[src/rtl/cache_pkg.sv]
// Shared definitions for the cache controller slice.
// Holds the default widths, the FSM state encoding and the word-align mask.
package cache_pkg;

  localparam int unsigned XLEN_DEF        = 32;
  localparam int unsigned BYTE_OFFSET_DEF = 2;

  // 2-bit controller state encoding
  localparam logic [1:0] S_IDLE_ENC    = 2'd0;
  localparam logic [1:0] S_RD_MEM_ENC  = 2'd1;
  localparam logic [1:0] S_RD_RESP_ENC = 2'd2;
  localparam logic [1:0] S_WR_MEM_ENC  = 2'd3;

  typedef enum logic [1:0] {
    S_IDLE    = S_IDLE_ENC,
    S_RD_MEM  = S_RD_MEM_ENC,
    S_RD_RESP = S_RD_RESP_ENC,
    S_WR_MEM  = S_WR_MEM_ENC
  } state_e;

  // Clears the byte-offset bits of an address at the default width
  localparam logic [XLEN_DEF-1:0] ADDR_MASK =
    ~XLEN_DEF'((XLEN_DEF'(1) << BYTE_OFFSET_DEF) - XLEN_DEF'(1));

  function automatic logic [XLEN_DEF-1:0] align_addr(input logic [XLEN_DEF-1:0] a);
    return a & ADDR_MASK;
  endfunction

endpackage

[src/rtl/cache_stat_counter.sv]
// 32-bit wrapping event counter with synchronous clear and increment enable.
// Ports: i_clk clock, i_clr synchronous clear (priority), i_inc count enable,
//        o_count current count.
module cache_stat_counter (
  input  logic        i_clk,
  input  logic        i_clr,
  input  logic        i_inc,
  output logic [31:0] o_count
);

  localparam int unsigned CNT_W = 32;

  logic [CNT_W-1:0] r_count;

  // Counter wraps naturally at 2^32
  always_ff @(posedge i_clk) begin
    if (i_clr) begin
      r_count <= '0;
    end else if (i_inc) begin
      r_count <= r_count + CNT_W'(1);
    end
  end

  assign o_count = r_count;

endmodule

[src/rtl/cache_ctrl.sv]
// Sequencing controller in front of a cache: answers read hits in the same
// cycle, fills the cache from memory on read misses, and performs
// write-through / write-allocate stores.
// Ports:
//   clk, rst            clock and synchronous active-high reset
//   cpu_*               CPU request/response (held stable until cpu_ready)
//   cache_addr/hit/data lookup port of the cache
//   update*             cache fill/refresh port
//   mem_*               backing memory request/response
//   stat_hits/misses    read hit / read miss counters (CACHE_CTRL_STATS_EN only)
// Build option: define CACHE_CTRL_STATS_EN to add the statistics counters.
module cache_ctrl
  import cache_pkg::*;
#(
  parameter int unsigned XLEN        = XLEN_DEF,
  parameter int unsigned BYTE_OFFSET = BYTE_OFFSET_DEF
) (
  input  logic            clk,
  input  logic            rst,
  input  logic            cpu_req,
  input  logic            cpu_we,
  input  logic [XLEN-1:0] cpu_addr,
  input  logic [XLEN-1:0] cpu_wdata,
  output logic            cpu_ready,
  output logic [XLEN-1:0] cpu_rdata,
  output logic [XLEN-1:0] cache_addr,
  input  logic            cache_hit,
  input  logic [XLEN-1:0] cache_data,
  output logic            update,
  output logic [XLEN-1:0] update_addr,
  output logic [XLEN-1:0] update_data,
  output logic            mem_valid,
  output logic            mem_we,
  output logic [XLEN-1:0] mem_addr,
  output logic [XLEN-1:0] mem_wdata,
  input  logic            mem_ready,
  input  logic [XLEN-1:0] mem_rdata
`ifdef CACHE_CTRL_STATS_EN
  ,
  output logic [31:0]     stat_hits,
  output logic [31:0]     stat_misses
`endif
);

  localparam logic [XLEN-1:0] L_ALIGN_MASK =
    ~((XLEN'(1) << BYTE_OFFSET) - XLEN'(1));

  state_e          r_state;
  state_e          w_next;
  logic [XLEN-1:0] r_addr;
  logic [XLEN-1:0] r_wdata;
  logic [XLEN-1:0] r_rdata;
  logic [XLEN-1:0] w_addr_al;
  logic            w_lat_addr;
  logic            w_lat_wdata;
  logic            w_cap_rdata;

  assign cache_addr = cpu_addr;
  assign w_addr_al  = cpu_addr & L_ALIGN_MASK;

  // State and transaction latches
  always_ff @(posedge clk) begin
    if (rst) begin
      r_state <= S_IDLE;
      r_addr  <= '0;
      r_wdata <= '0;
      r_rdata <= '0;
    end else begin
      r_state <= w_next;
      if (w_lat_addr)  r_addr  <= w_addr_al;
      if (w_lat_wdata) r_wdata <= cpu_wdata;
      if (w_cap_rdata) r_rdata <= mem_rdata;
    end
  end

  // Next state and output decode; reset forces every strobe low
  always_comb begin
    w_next      = r_state;
    w_lat_addr  = 1'b0;
    w_lat_wdata = 1'b0;
    w_cap_rdata = 1'b0;
    cpu_ready   = 1'b0;
    cpu_rdata   = r_rdata;
    update      = 1'b0;
    update_addr = r_addr;
    update_data = r_wdata;
    mem_valid   = 1'b0;
    mem_we      = 1'b0;
    mem_addr    = r_addr;
    mem_wdata   = r_wdata;
    if (!rst) begin
      unique case (r_state)
        S_IDLE: begin
          if (cpu_req) begin
            if (cpu_we) begin
              w_lat_addr  = 1'b1;
              w_lat_wdata = 1'b1;
              w_next      = S_WR_MEM;
            end else if (cache_hit) begin
              cpu_ready = 1'b1;
              cpu_rdata = cache_data;
            end else begin
              w_lat_addr = 1'b1;
              w_next     = S_RD_MEM;
            end
          end
        end
        S_RD_MEM: begin
          mem_valid = 1'b1;
          if (mem_ready) begin
            update      = 1'b1;
            update_data = mem_rdata;
            w_cap_rdata = 1'b1;
            w_next      = S_RD_RESP;
          end
        end
        S_RD_RESP: begin
          cpu_ready = 1'b1;
          cpu_rdata = r_rdata;
          w_next    = S_IDLE;
        end
        S_WR_MEM: begin
          mem_valid = 1'b1;
          mem_we    = 1'b1;
          if (mem_ready) begin
            update    = 1'b1;
            cpu_ready = 1'b1;
            w_next    = S_IDLE;
          end
        end
        default: w_next = S_IDLE;
      endcase
    end
  end

`ifdef CACHE_CTRL_STATS_EN
  logic w_rd_hit;
  logic w_rd_miss;

  // Stores never count; a miss counts on the IDLE to RD_MEM transition
  assign w_rd_hit  = (r_state == S_IDLE) && cpu_req && !cpu_we && cache_hit;
  assign w_rd_miss = (r_state == S_IDLE) && cpu_req && !cpu_we && !cache_hit;

  cache_stat_counter u_hits (
    .i_clk   (clk),
    .i_clr   (rst),
    .i_inc   (w_rd_hit),
    .o_count (stat_hits)
  );

  cache_stat_counter u_misses (
    .i_clk   (clk),
    .i_clr   (rst),
    .i_inc   (w_rd_miss),
    .o_count (stat_misses)
  );
`endif

endmodule

[config.mk]
export PLATFORM = asap7
export DESIGN_NAME = cache_ctrl
export DESIGN_NICKNAME = d
export VERILOG_FILES = /design/src/rtl/cache_pkg.sv /design/src/rtl/cache_stat_counter.sv /design/src/rtl/cache_ctrl.sv
export SDC_FILE = /design/constraint.sdc
export NUM_CORES = 1
export LEC_CHECK = 0
export ABC_AREA = 1
export ABC_CLOCK_PERIOD_IN_PS = 271
export BUFFER_PORTS_ARGS = -buffer_cell BUFx2_ASAP7_75t_R
export CORE_MARGIN = 1.2
export CORE_UTILIZATION = 45
export CORNER = TC
export DETAILED_ROUTE_END_ITERATION = 6
export PLACE_DENSITY_LB_ADDON = 0.2
export SKIP_CTS_REPAIR_TIMING = 1
export SLEW_MARGIN = 40
export SYNTH_ARGS = -nofsm -noshare
export SYNTH_HDL_FRONTEND = slang
export SYNTH_HIERARCHICAL = 1
export SYNTH_MINIMUM_KEEP_SIZE = 0
export SYNTH_SLANG_ARGS = --single-unit
export TNS_END_PERCENT = 100
[constraint.sdc]
# times in ps, capacitances in fF
create_clock -name clk -period 271 [get_ports clk]
set_clock_uncertainty 5 [all_clocks]
set_input_delay 67.75 -clock clk [delete_from_list [all_inputs] [get_ports clk]]
set_output_delay 67.75 -clock clk [all_outputs]
set_load 2 [all_outputs]
==> results of run 1 <==
## metrics by stage
stage | util [%] | setup WS (ps)
after CTS | 59.3 | -82.5
final | 61.0 | -78.2
after global placement | 58.3 | -30.4
after global routing | 61.0 | -91.2
after floorplan | - | 2.83
after detailed placement | 58.3 | -32.4
## synth_stat cells (all sizes together)
cell and number:
OAI21 255, INV 195, BUF 124, DFFHQN 96, NOR2 65, NAND3 34, AOI21 32, NAND2 6
AND2 3, OA21 2, OR2 2, NOR3 1, OR3 1, TIELO 1
## registers in the layout, summed over array words and instances (netlist names)
register,cells
r_rdata,32
mem_addr,30
mem_wdata,32
r_state,2
## cell type report
cell class | count | area, um^2 | area share [%]
Timing Repair Buffer | 401 | 34.2 | 27.9
Clock inverter | 2 | 0.204 | 0.167
Tap cell | 104 | 3.03 | 2.48
Clock buffer | 13 | 1.79 | 1.46
Sequential cell | 96 | 28.0 | 22.9
Multi-Input combinational cell | 401 | 46.6 | 38.0
Inverter | 195 | 8.59 | 7.01
Tie cell | 4 | 0.175 | 0.143
## power by group through the flow
stage	Sequential, uW	Clock (uW)	Combinational, uW
2_1_floorplan	485	0	224
3_3_place_gp	488	0	319
3_5_place_dp	488	0	320
4_1_cts	470	281	321
5_1_grt	471	292	351
6_report	470	276	334
## path summary, 6_finish.rpt
path                            start                          to  cells past startpoint
max           r_state[0]$_SDFFE_PP0P_               cpu_rdata[17]                      6
min                     cpu_wdata[22]  mem_wdata[22]$_SDFFE_PP0P_                      3
max reg2reg   r_state[0]$_SDFFE_PP0P_   mem_addr[25]$_SDFFE_PP0P_                      7
min reg2reg  r_rdata[31]$_SDFFE_PP0P_    r_rdata[31]$_SDFFE_PP0P_                      3
## worst reg2reg max path, stage delays in order (launching register included)
cell and delay [ps]:
DFFHQNx1 57, BUFx6f 25, NAND3x2 19, BUFx6f 31, BUFx4f 30, OR2x2 33, BUFx6f 27, OAI21x1 20
## per-layer routing
metal	routed length [um]	vias to the layer above	GRT usage [%]	share of wire, %
M3	1070	503	18.6	45
M5	180	2	4.92	7.6
M2	836	3807	20.5	35
M4	278	188	4.34	12
M7	0	-	0	0
M1	-	3035	-	-
M6	0	0	0	0
## cells by family (layout without fill, tap and decap cells)
kind of cell | count (synthesis) | after routing | synth area share, %
AND/OR/NAND/NOR | 112 | 112 | 13.7
flip-flops | 96 | 96 | 30.1
other | 1 | 4 | 0.0470
buffers and inverters | 319 | 611 | 19.9
AO/OA/AOI/OAI | 289 | 289 | 36.2
==> load_flow_metrics.sql, run 1 <==
INSERT INTO impl_metrics (metric_group, metric, value, unit) VALUES
('place', 'placed_cell_area', '117', 'um^2'),
('timing', 'slew_at_the_pin_closest_to_its_max_slew_limit', '168', 'ps'),
('synthesis', 'synth_seq_area_share', '30.1', '%'),
('power_and_ir_drop', 'comb_power_share', '31.0', '%'),
('min_path', 'hold_path_class', 'input pin to flip-flop', ''),
('worst_setup_path', 'setup.reg_to_reg.worst_slack', '11', 'ps'),
('place', 'port_buffers', '321', ''),
('timing', 'max_freq', '2.86', 'GHz'),
('timing', 'period_needed', '349', 'ps'),
('clocking', 'htreeDepth', '3', ''),
('worst_setup_path', 'critical-path-max-stage-delay', '56', 'ps'),
('synthesis', 'synth_area_per_cell', '0.114', 'um^2'),
('worst_setup_path', 'crit_path_top_delay_cell', 'DFFHQNx1', ''),
('power_and_ir_drop', 'power.total', '1080', 'uW'),
('synthesis', 'synthesized_instance_count', '817', ''),
('grt', 'via_count_of_the_first_global_routing_pass', '7164', ''),
('run_status', 'violations', 'negative setup slack', ''),
('final_layout', 'postLayoutCellArea', '123', 'um^2'),
('clocking', 'clockBufferDepth', '2', ''),
('clocking', 'inserted_clock_buffers', '9', ''),
('synthesis', 'synth_top_area_share', '32.0', '%'),
('final_layout', 'most-common-layout-cells', 'BUFx2, OAI21x1, INVx1, DFFHQNx1, BUFx3', ''),
('grt', 'pin_count_of_the_biggest_net_entering_global_routing', '53', ''),
('floorplan', 'rows', '52', ''),
('final_layout', 'post_layout_nonfiller_instances', '1216', ''),
('clocking', 'tritoncts', 'built', ''),
('power_and_ir_drop', 'switching_share', '33.3', '%'),
('clocking', 'clk-insertion-delay-late', '65', 'ps'),
('final_layout', 'fillerInstances', '1151', ''),
('place', 'place_inst', '1192', ''),
('detailed_routing', 'wirelength', '2360', 'um'),
('power_and_ir_drop', 'switchingPower', '360', 'uW'),
('clocking', 'clock_tree.root_cell', 'BUFx4', ''),
('grt', 'overall_overflow_remaining_after_global_route', '0', ''),
('job', 'max_cap_violations', '0', ''),
('timing', 'report.final.setup_viol', '68', ''),
('detailed_routing', 'drt_first_iter_violations', '87', ''),
('timing', 'grt_setup_unrepaired', 'true', ''),
('timing', 'slew-limit-headroom', '47.4', '%'),
('worst_setup_path', 'worstSetupPathType', 'flip-flop to output pin', ''),
('synthesis', 'synth.lib_cells_used.distinct', '22', ''),
('power_and_ir_drop', 'power.sequential.fraction', '43.5', '%'),
('grt', 'grt_first_pass_wirelength', '3560', 'um'),
('worst_setup_path', 'crit_family', 'buffers and inverters', ''),
('synthesis', 'yosys_register_bits', '96', ''),
('power_and_ir_drop', 'power.ir.vdd_worst', '3.20', 'mV'),
('worst_setup_path', 'arrival', '276', 'ps'),
('detailed_routing', 'route.detailed.wl_per_inst', '1.94', 'um'),
('power_and_ir_drop', 'clock_power_share', '25.6', '%'),
('worst_setup_path', 'timing.critical_path.to_type', 'output pin', ''),
('synthesis', 'synth-warning-count', '32', ''),
('detailed_routing', 'vias_per_cell', '6.20', ''),
('floorplan', 'initial_core_util', '46.3', '%'),
('timing', 'postLayoutSetupSlackWorst', '-78.2', 'ps'),
('timing', 'maxSlewViolCount', '0', ''),
('floorplan', 'die_x', '16.8', 'um'),
('floorplan', 'io-pin-count', '330', ''),
('synthesis', 'synth_top_cell_by_area', 'OAI21x1', ''),
('floorplan', 'coreArea', '201', 'um^2'),
('power_and_ir_drop', 'power_report.internal_total', '720', 'uW'),
('run_status', 'status', 'finished with violations', ''),
('place', 'detailed_place_hpwl', '1880', 'um'),
('worst_setup_path', 'worstPathMaxFanout', '8', ''),
('power_and_ir_drop', 'power_density', '8820', 'nW/um^2'),
('worst_setup_path', 'worst-endpoint-required', '198', 'ps'),
('clocking', 'cts.reportedPaths.clkPinSlew', '30', 'ps'),
('final_layout', 'area.growth.synth_to_final', '31.7', '%'),
('detailed_routing', 'drc_errors', '0', ''),
('clocking', 'cts.sinks', '96', ''),
('worst_setup_path', 'crit_path_cell_trace', 'BUFx6f -> NAND3x2 -> OR2x6 -> BUFx12f -> OAI21x1 -> BUFx3', ''),
('final_layout', 'drive_gt1_share', '38.8', '%');
(Power assumes the default switching activity.)
==> run 2, diff against run 1 <==
- PLACE_DENSITY: default -> 0.79
- PLACE_DENSITY_LB_ADDON: 0.2 -> default
==> load_flow_metrics.sql, run 2 (synthesis results as in run 1) <==
INSERT INTO impl_metrics (metric_group, metric, value, unit) VALUES
('floorplan', 'die_x', '16.8', 'um'),
('floorplan', 'initial_core_util', '46.3', '%'),
('detailed_routing', 'total_routed_wire_length_on_the_m2_layer', '840', 'um'),
('timing', 'max_freq', '2.87', 'GHz'),
('clocking', 'tritoncts', 'built', ''),
('clocking', 'cts.reportedPaths.clkPinSlew', '30', 'ps'),
('worst_setup_path', 'crit_family', 'buffers and inverters', ''),
('timing', 'postLayoutSetupSlackWorst', '-77.4', 'ps'),
('timing', 'slew_at_the_pin_closest_to_its_max_slew_limit', '139', 'ps'),
('power_and_ir_drop', 'switchingPower', '376', 'uW'),
('worst_setup_path', 'crit_path_cell_trace', 'BUFx6f -> NAND3x2 -> BUFx16f -> OAI21x1 -> OAI21x1 -> BUFx2', ''),
('floorplan', 'coreArea', '201', 'um^2'),
('detailed_routing', 'vias_per_cell', '6.23', ''),
('worst_setup_path', 'worstSetupPathType', 'flip-flop to output pin', ''),
('place', 'globalplace.congestion', '0.552', ''),
('detailed_routing', 'drt_pass1_iterations', '4', ''),
('timing', 'hold_viol_final', '0', ''),
('final_layout', 'drive_gt1_share', '40.6', '%'),
('min_path', 'hold_path_class', 'input pin to flip-flop', ''),
('place', 'detailedPlace.worstSlack', '-31.5', 'ps'),
('power_and_ir_drop', 'power_report.internal_total', '708', 'uW'),
('run_status', 'violations', 'negative setup slack', ''),
('grt', 'via_count_of_the_first_global_routing_pass', '7313', ''),
('clocking', 'clk-insertion-delay-late', '66', 'ps'),
('power_and_ir_drop', 'power_density', '8690', 'nW/um^2'),
('clocking', 'cts.sinks', '96', ''),
('grt', 'grt_usage', '10.0', '%'),
('worst_setup_path', 'timing.critical_path.to_type', 'output pin', ''),
('grt', 'grt_first_pass_wirelength', '3650', 'um'),
('worst_setup_path', 'timing.critical_path.mode_cell', 'OAI21x1', ''),
('min_path', 'worst_hold_startpoint', 'cpu_wdata[10]', ''),
('worst_setup_path', 'worst_r2r_endpoint', 'mem_addr[6]$_SDFFE_PP0P_', ''),
('worst_setup_path', 'arrival', '276', 'ps'),
('timing', 'period_needed', '348', 'ps'),
('run_status', 'status', 'finished with violations', ''),
('worst_setup_path', 'setup.reg_to_reg.worst_slack', '9', 'ps'),
('clocking', 'clockBufferDepth', '2', ''),
('power_and_ir_drop', 'power.ir.vdd_worst', '2.95', 'mV'),
('power_and_ir_drop', 'power.sequential.fraction', '43.3', '%'),
('detailed_routing', 'vias', '7628', ''),
('clocking', 'clock_tree.root_cell', 'BUFx4', ''),
('detailed_routing', 'm4WireLength', '311', 'um'),
('timing', 'timing.hold.ws', '8.93', 'ps'),
('power_and_ir_drop', 'clock_power_share', '25.0', '%'),
('grt', 'overall_overflow_remaining_after_global_route', '0', ''),
('detailed_routing', 'drc_errors', '0', ''),
('final_layout', 'fillerInstances', '1063', ''),
('detailed_routing', 'drt.antenna.violating_nets', '0', ''),
('worst_setup_path', 'regToRegStartpoint', 'r_state[1]$_SDFFE_PP0P_', ''),
('timing', 'maxSlewViolCount', '0', ''),
('min_path', 'worst_hold_path.num_cells', '3', ''),
('worst_setup_path', 'crit_path_top_delay_cell', 'DFFHQNx2', ''),
('floorplan', 'rows', '52', ''),
('timing', 'fin_crit_sh', '129', '%'),
('worst_setup_path', 'critPathLaunchType', 'flip-flop', ''),
('timing', 'report.final.setup_viol', '67', ''),
('final_layout', 'finalNetCount', '1249', ''),
('place', 'port_buffers', '321', ''),
('clocking', 'inserted_clock_buffers', '9', ''),
('floorplan', 'io-pin-count', '330', ''),
('final_layout', 'commonest_non_fill_non_tap_cell_in_the_layout', 'BUFx2', ''),
('final_layout', 'insertedDiodeCount', '0', ''),
('power_and_ir_drop', 'switching_share', '34.7', '%'),
('place', 'detailed_place_hpwl', '1920', 'um'),
('timing', 'slew-limit-headroom', '56.5', '%'),
('clocking', 'htreeDepth', '3', ''),
('detailed_routing', 'drt_first_iter_violations', '92', ''),
('job', 'max_cap_violations', '0', ''),
('detailed_routing', 'wirelength', '2380', 'um'),
('final_layout', 'area.growth.synth_to_final', '34.1', '%'),
('worst_setup_path', 'total_buffers_and_inverters_traversed_by_the_critical_path', '3', ''),
('power_and_ir_drop', 'comb_power_share', '31.7', '%'),
('detailed_routing', 'route.top_layer_used', 'M5', ''),
('timing', 'grt_setup_unrepaired', 'true', ''),
('detailed_routing', 'route.detailed.wl_per_inst', '1.95', 'um'),
('power_and_ir_drop', 'cellLeakagePower', '0.131', 'uW'),
('floorplan', 'die_height', '16.8', 'um'),
('worst_setup_path', 'reg2regPathDepth', '6', ''),
('worst_setup_path', 'worstPathMaxFanout', '31', ''),
('min_path', 'min_delay_worst_endpoint', 'mem_wdata[10]$_SDFFE_PP0P_', ''),
('final_layout', 'most-common-layout-cells', 'BUFx2, OAI21x1, INVx1, DFFHQNx1, BUFx3', ''),
('floorplan', 'design.die.area', '282', 'um^2'),
('grt', 'pin_count_of_the_biggest_net_entering_global_routing', '49', ''),
('worst_setup_path', 'critical-path-max-stage-delay', '70', 'ps'),
('detailed_routing', 'm3_wirelength', '1070', 'um'),
('worst_setup_path', 'worst-endpoint-required', '198', 'ps');
-- run 2: cell types whose count changed in the layout (fill, tap and decap cells not counted), moves of 2 or more --
cell / before / now
BUFx12f: 11 / 6
BUFx16f: 0 / 3
BUFx2: 279 / 283
BUFx3: 89 / 94
BUFx4f: 4 / 2
INVx6: 0 / 2
NAND3x1: 33 / 19
NAND3x2: 1 / 15
-- run 2: metal layers --
layer	GRT usage, %	vias up
M1	-	3036
M2	21.8	3882
M3	18.4	534
M4	5.07	176
M5	4.00	0
M6	0	0
M7	0	-
-- run 2: power by group through the flow --
stage          Sequential (uW)  Combinational, uW  Clock, uW
6_report                   469                344        271
5_1_grt                    471                360        287
4_1_cts                    470                322        274
3_5_place_dp               488                321          0
3_3_place_gp               488                319          0
2_1_floorplan              485                224          0
-- run 2: worst max path at each step --
| stage | startpoint | endpoint | slack [ps] | depth (start not counted) |
|---|---|---|---|---|
| detailed placement | rst | cpu_rdata[26] | -32 | 7 |
| global placement | rst | cpu_rdata[19] | -30 | 7 |
| floorplan | rst | update_data[10] | 3 | 6 |
| CTS | r_state[1]$_SDFFE_PP0P_ | update_data[30] | -83 | 5 |
| global route | r_state[1]$_SDFFE_PP0P_ | cpu_rdata[26] | -89 | 6 |
| finish | r_state[1]$_SDFFE_PP0P_ | cpu_rdata[26] | -77 | 6 |
-- run 2: metrics by stage --
stage / setup TNS, ps / cell area (um^2) / instances / power [uW] / util (%)
floorplan: 0 / 94.0 / 820 / 709 / -
global placement: -1987 / 117 / 1196 / 807 / 58.4
detailed placement: -2179 / 117 / 1196 / 809 / 58.4
CTS: -4929 / 119 / 1212 / 1070 / 59.4
global route: -5630 / 125 / 1224 / 1120 / 62.1
finish: -4812 / 125 / 1224 / 1080 / 62.1
-- run 2: layout make-up --
| type | count | area, um^2 | area share, % |
|---|---|---|---|
| flip-flops and latches | 96 | 28.0 | 22.4 |
| clock inverters | 4 | 0.408 | 0.327 |
| well taps | 104 | 3.03 | 2.43 |
| inverters | 195 | 8.63 | 6.92 |
| multi-input cells | 401 | 48.4 | 38.8 |
| repair buffers | 408 | 34.6 | 27.7 |
| clock buffers | 12 | 1.55 | 1.24 |
| tie cells | 4 | 0.175 | 0.140 |
-- run 2: worst reg2reg max path: stages (launching register included) --
cell	delay [ps]
DFFHQNx2	70
BUFx6f	25
NAND3x2	20
BUFx3	38
BUFx5	52
OAI21x1	29
OAI21x1	10
==> run 3, diff against run 2 <==
- ABC_CLOCK_PERIOD_IN_PS: 271 -> 380
- CORE_UTILIZATION: 45 -> 50
- PLACE_DENSITY: 0.79 -> 0.83
- clock period: 271 -> 380 ps (I/O delays scaled with it)
==> load_flow_metrics.sql, run 3 (synthesis results as in run 1) <==
INSERT INTO impl_metrics (metric_group, metric, value, unit) VALUES
('worst_setup_path', 'setup.reg_to_reg.worst_slack', '55', 'ps'),
('clocking', 'inserted_clock_buffers', '9', ''),
('timing', 'postLayoutSetupSlackWorst', '-17.4', 'ps'),
('timing', 'timing.hold.ws', '36.0', 'ps'),
('detailed_routing', 'drt.antenna.violating_nets', '0', ''),
('job', 'max_cap_violations', '0', ''),
('place', 'globalplace.congestion', '0.558', ''),
('worst_setup_path', 'critPathLaunchType', 'flip-flop', ''),
('grt', 'via_count_of_the_first_global_routing_pass', '7134', ''),
('floorplan', 'design.die.area', '257', 'um^2'),
('final_layout', 'post_layout_nonfiller_instances', '1183', ''),
('clocking', 'tritoncts', 'built', ''),
('worst_setup_path', 'arrival', '297', 'ps'),
('place', 'port_buffers', '321', ''),
('floorplan', 'rows', '49', ''),
('worst_setup_path', 'cp-endpoint', 'cpu_rdata[4]', ''),
('clocking', 'clk-insertion-delay-late', '66', 'ps'),
('power_and_ir_drop', 'cellLeakagePower', '0.125', 'uW'),
('final_layout', 'commonest_non_fill_non_tap_cell_in_the_layout', 'BUFx2', ''),
('worst_setup_path', 'worst_r2r_endpoint', 'mem_wdata[31]$_SDFFE_PP0P_', ''),
('worst_setup_path', 'critical-path-max-stage-delay', '75', 'ps'),
('power_and_ir_drop', 'power_density', '6400', 'nW/um^2'),
('final_layout', 'drive_gt1_share', '38.7', '%'),
('timing', 'maxSlewViolCount', '0', ''),
('worst_setup_path', 'crit_path_top_delay_cell', 'DFFHQNx2', ''),
('worst_setup_path', 'crit_path_cell_trace', 'BUFx6f -> NAND3x2 -> BUFx6f -> BUFx6f -> BUFx12f -> OAI21x1 -> OAI21x1 -> BUFx3', ''),
('timing', 'slew-limit-headroom', '41.1', '%'),
('grt', 'grt_usage', '11.1', '%'),
('grt', 'grt.m2_usage', '23.8', '%'),
('grt', 'grt_first_pass_wirelength', '3710', 'um'),
('clocking', 'htreeDepth', '3', ''),
('timing', 'setup_tns', '-549', 'ps'),
('timing', 'hold_viol_final', '0', ''),
('clocking', 'cts.sinks', '96', ''),
('floorplan', 'die_x', '16.0', 'um'),
('grt', 'grt_util_m3', '20.3', '%'),
('worst_setup_path', 'timing.critical_path.to_type', 'output pin', ''),
('detailed_routing', 'drc_errors', '0', ''),
('worst_setup_path', 'reg2regPathDepth', '8', ''),
('floorplan', 'die_height', '16.0', 'um'),
('timing', 'max_freq', '2.52', 'GHz'),
('worst_setup_path', 'worstPathMaxFanout', '6', ''),
('timing', 'period_needed', '397', 'ps'),
('timing', 'fin_crit_sh', '105', '%'),
('grt', 'pin_count_of_the_biggest_net_entering_global_routing', '73', ''),
('worst_setup_path', 'timing.critical_path.mode_cell', 'BUFx6f', ''),
('grt', 'overall_overflow_remaining_after_global_route', '0', ''),
('detailed_routing', 'wirelength', '2590', 'um'),
('run_status', 'violations', 'negative setup slack', ''),
('detailed_routing', 'vias_per_cell', '6.55', ''),
('final_layout', 'area.growth.synth_to_final', '31.2', '%'),
('grt', 'most_used_routing_layer_in_global_routing', 'M2', ''),
('worst_setup_path', 'crit_path_start', 'r_state[0]$_SDFFE_PP0P_', ''),
('worst_setup_path', 'worstSetupPathType', 'flip-flop to output pin', ''),
('power_and_ir_drop', 'power.ir.vdd_worst', '2.33', 'mV'),
('floorplan', 'io-pin-count', '330', ''),
('clocking', 'cts.reportedPaths.clkPinSlew', '31', 'ps'),
('timing', 'grt_setup_unrepaired', 'true', ''),
('worst_setup_path', 'worst-endpoint-required', '280', 'ps'),
('final_layout', 'most-common-layout-cells', 'BUFx2, OAI21x1, INVx1, DFFHQNx1, BUFx3', ''),
('final_layout', 'finalNetCount', '1214', ''),
('floorplan', 'initial_core_util', '51.9', '%'),
('min_path', 'hold_path_class', 'input pin to flip-flop', ''),
('worst_setup_path', 'regToRegStartpoint', 'r_state[0]$_SDFFE_PP0P_', ''),
('timing', 'slew_at_the_pin_closest_to_its_max_slew_limit', '189', 'ps'),
('run_status', 'status', 'finished with violations', ''),
('detailed_routing', 'drt_first_iter_violations', '79', ''),
('clocking', 'clock_tree.root_cell', 'BUFx4', ''),
('detailed_routing', 'vias', '7747', ''),
('clocking', 'clockBufferDepth', '2', ''),
('place', 'detailed_place_hpwl', '1850', 'um'),
('floorplan', 'coreArea', '179', 'um^2'),
('final_layout', 'insertedDiodeCount', '0', ''),
('detailed_routing', 'drt_pass1_iterations', '4', ''),
('place', 'place_inst', '1143', ''),
('place', 'detailedPlace.worstSlack', '10.3', 'ps'),
('timing', 'report.final.setup_viol', '55', ''),
('final_layout', 'fillerInstances', '890', ''),
('detailed_routing', 'route.detailed.wl_per_inst', '2.19', 'um'),
('grt', 'grt_util_m4', '5.32', '%');
-- run 3: cell count changes in the layout (fill, tap and decap cells not counted), moves of 2 or more --
| cell | previous run | this run |
|---|---|---|
| BUFx12f | 6 | 9 |
| BUFx2 | 283 | 263 |
| INVx1 | 191 | 193 |
| BUFx6f | 19 | 13 |
| BUFx3 | 94 | 82 |
| INVx6 | 2 | 0 |
-- run 3: routing by layer --
metal | wire length, um | vias to the layer above
M2 | 852 | 3973
M4 | 335 | 174
M1 | - | 2967
M7 | 0 | -
M6 | 0 | 0
M5 | 158 | 2
M3 | 1240 | 631
-- run 3: stage by stage --
stage / total power [uW] / util (%) / area (um^2)
final: 781 / 68.1 / 122
after global routing: 802 / 68.1 / 122
after CTS: 754 / 63.9 / 115
after detailed placement: 568 / 62.8 / 113
after global placement: 567 / 62.8 / 113
after floorplan: 503 / - / 93.2
-- run 3: cell type report --
| cell class | count | area, um^2 | area share [%] |
|---|---|---|---|
| clock inverter | 5 | 0.423 | 0.346 |
| multi-input combinational | 401 | 48.5 | 39.7 |
| clock buffer | 11 | 1.56 | 1.28 |
| sequential | 96 | 28.0 | 23.0 |
| inverter | 195 | 8.56 | 7.01 |
| tap | 98 | 2.86 | 2.34 |
| tie | 4 | 0.175 | 0.143 |
| timing repair buffer | 373 | 32.0 | 26.2 |
-- run 3: worst min-delay path by stage --
stage	cells past startpoint	slack, ps	endpoint	startpoint
after floorplan	3	59	r_rdata[0]$_SDFFE_PP0P_	r_rdata[0]$_SDFFE_PP0P_
after global placement	3	60	r_rdata[16]$_SDFFE_PP0P_	r_rdata[16]$_SDFFE_PP0P_
after detailed placement	3	60	r_rdata[1]$_SDFFE_PP0P_	r_rdata[1]$_SDFFE_PP0P_
after CTS	3	34	mem_wdata[20]$_SDFFE_PP0P_	cpu_wdata[20]
after global routing	3	32	mem_wdata[2]$_SDFFE_PP0P_	cpu_wdata[2]
final	3	36	mem_wdata[20]$_SDFFE_PP0P_	cpu_wdata[20]
-- run 3: where the power goes --
part | switching (uW) | leakage, uW | internal, uW
sequential | 14.4 | 0.0214 | 321
clock | 109 | 0.00258 | 86.6
combinational | 147 | 0.101 | 103
-- run 3: critical path, delay by kind of cell (launching register included) --
kind | cells | cell delay [ps]
buffers and inverters | 5 | 114
DFF | 1 | 75
AOI/OAI and AO/OA | 2 | 23
and+or+nand+nor | 1 | 14
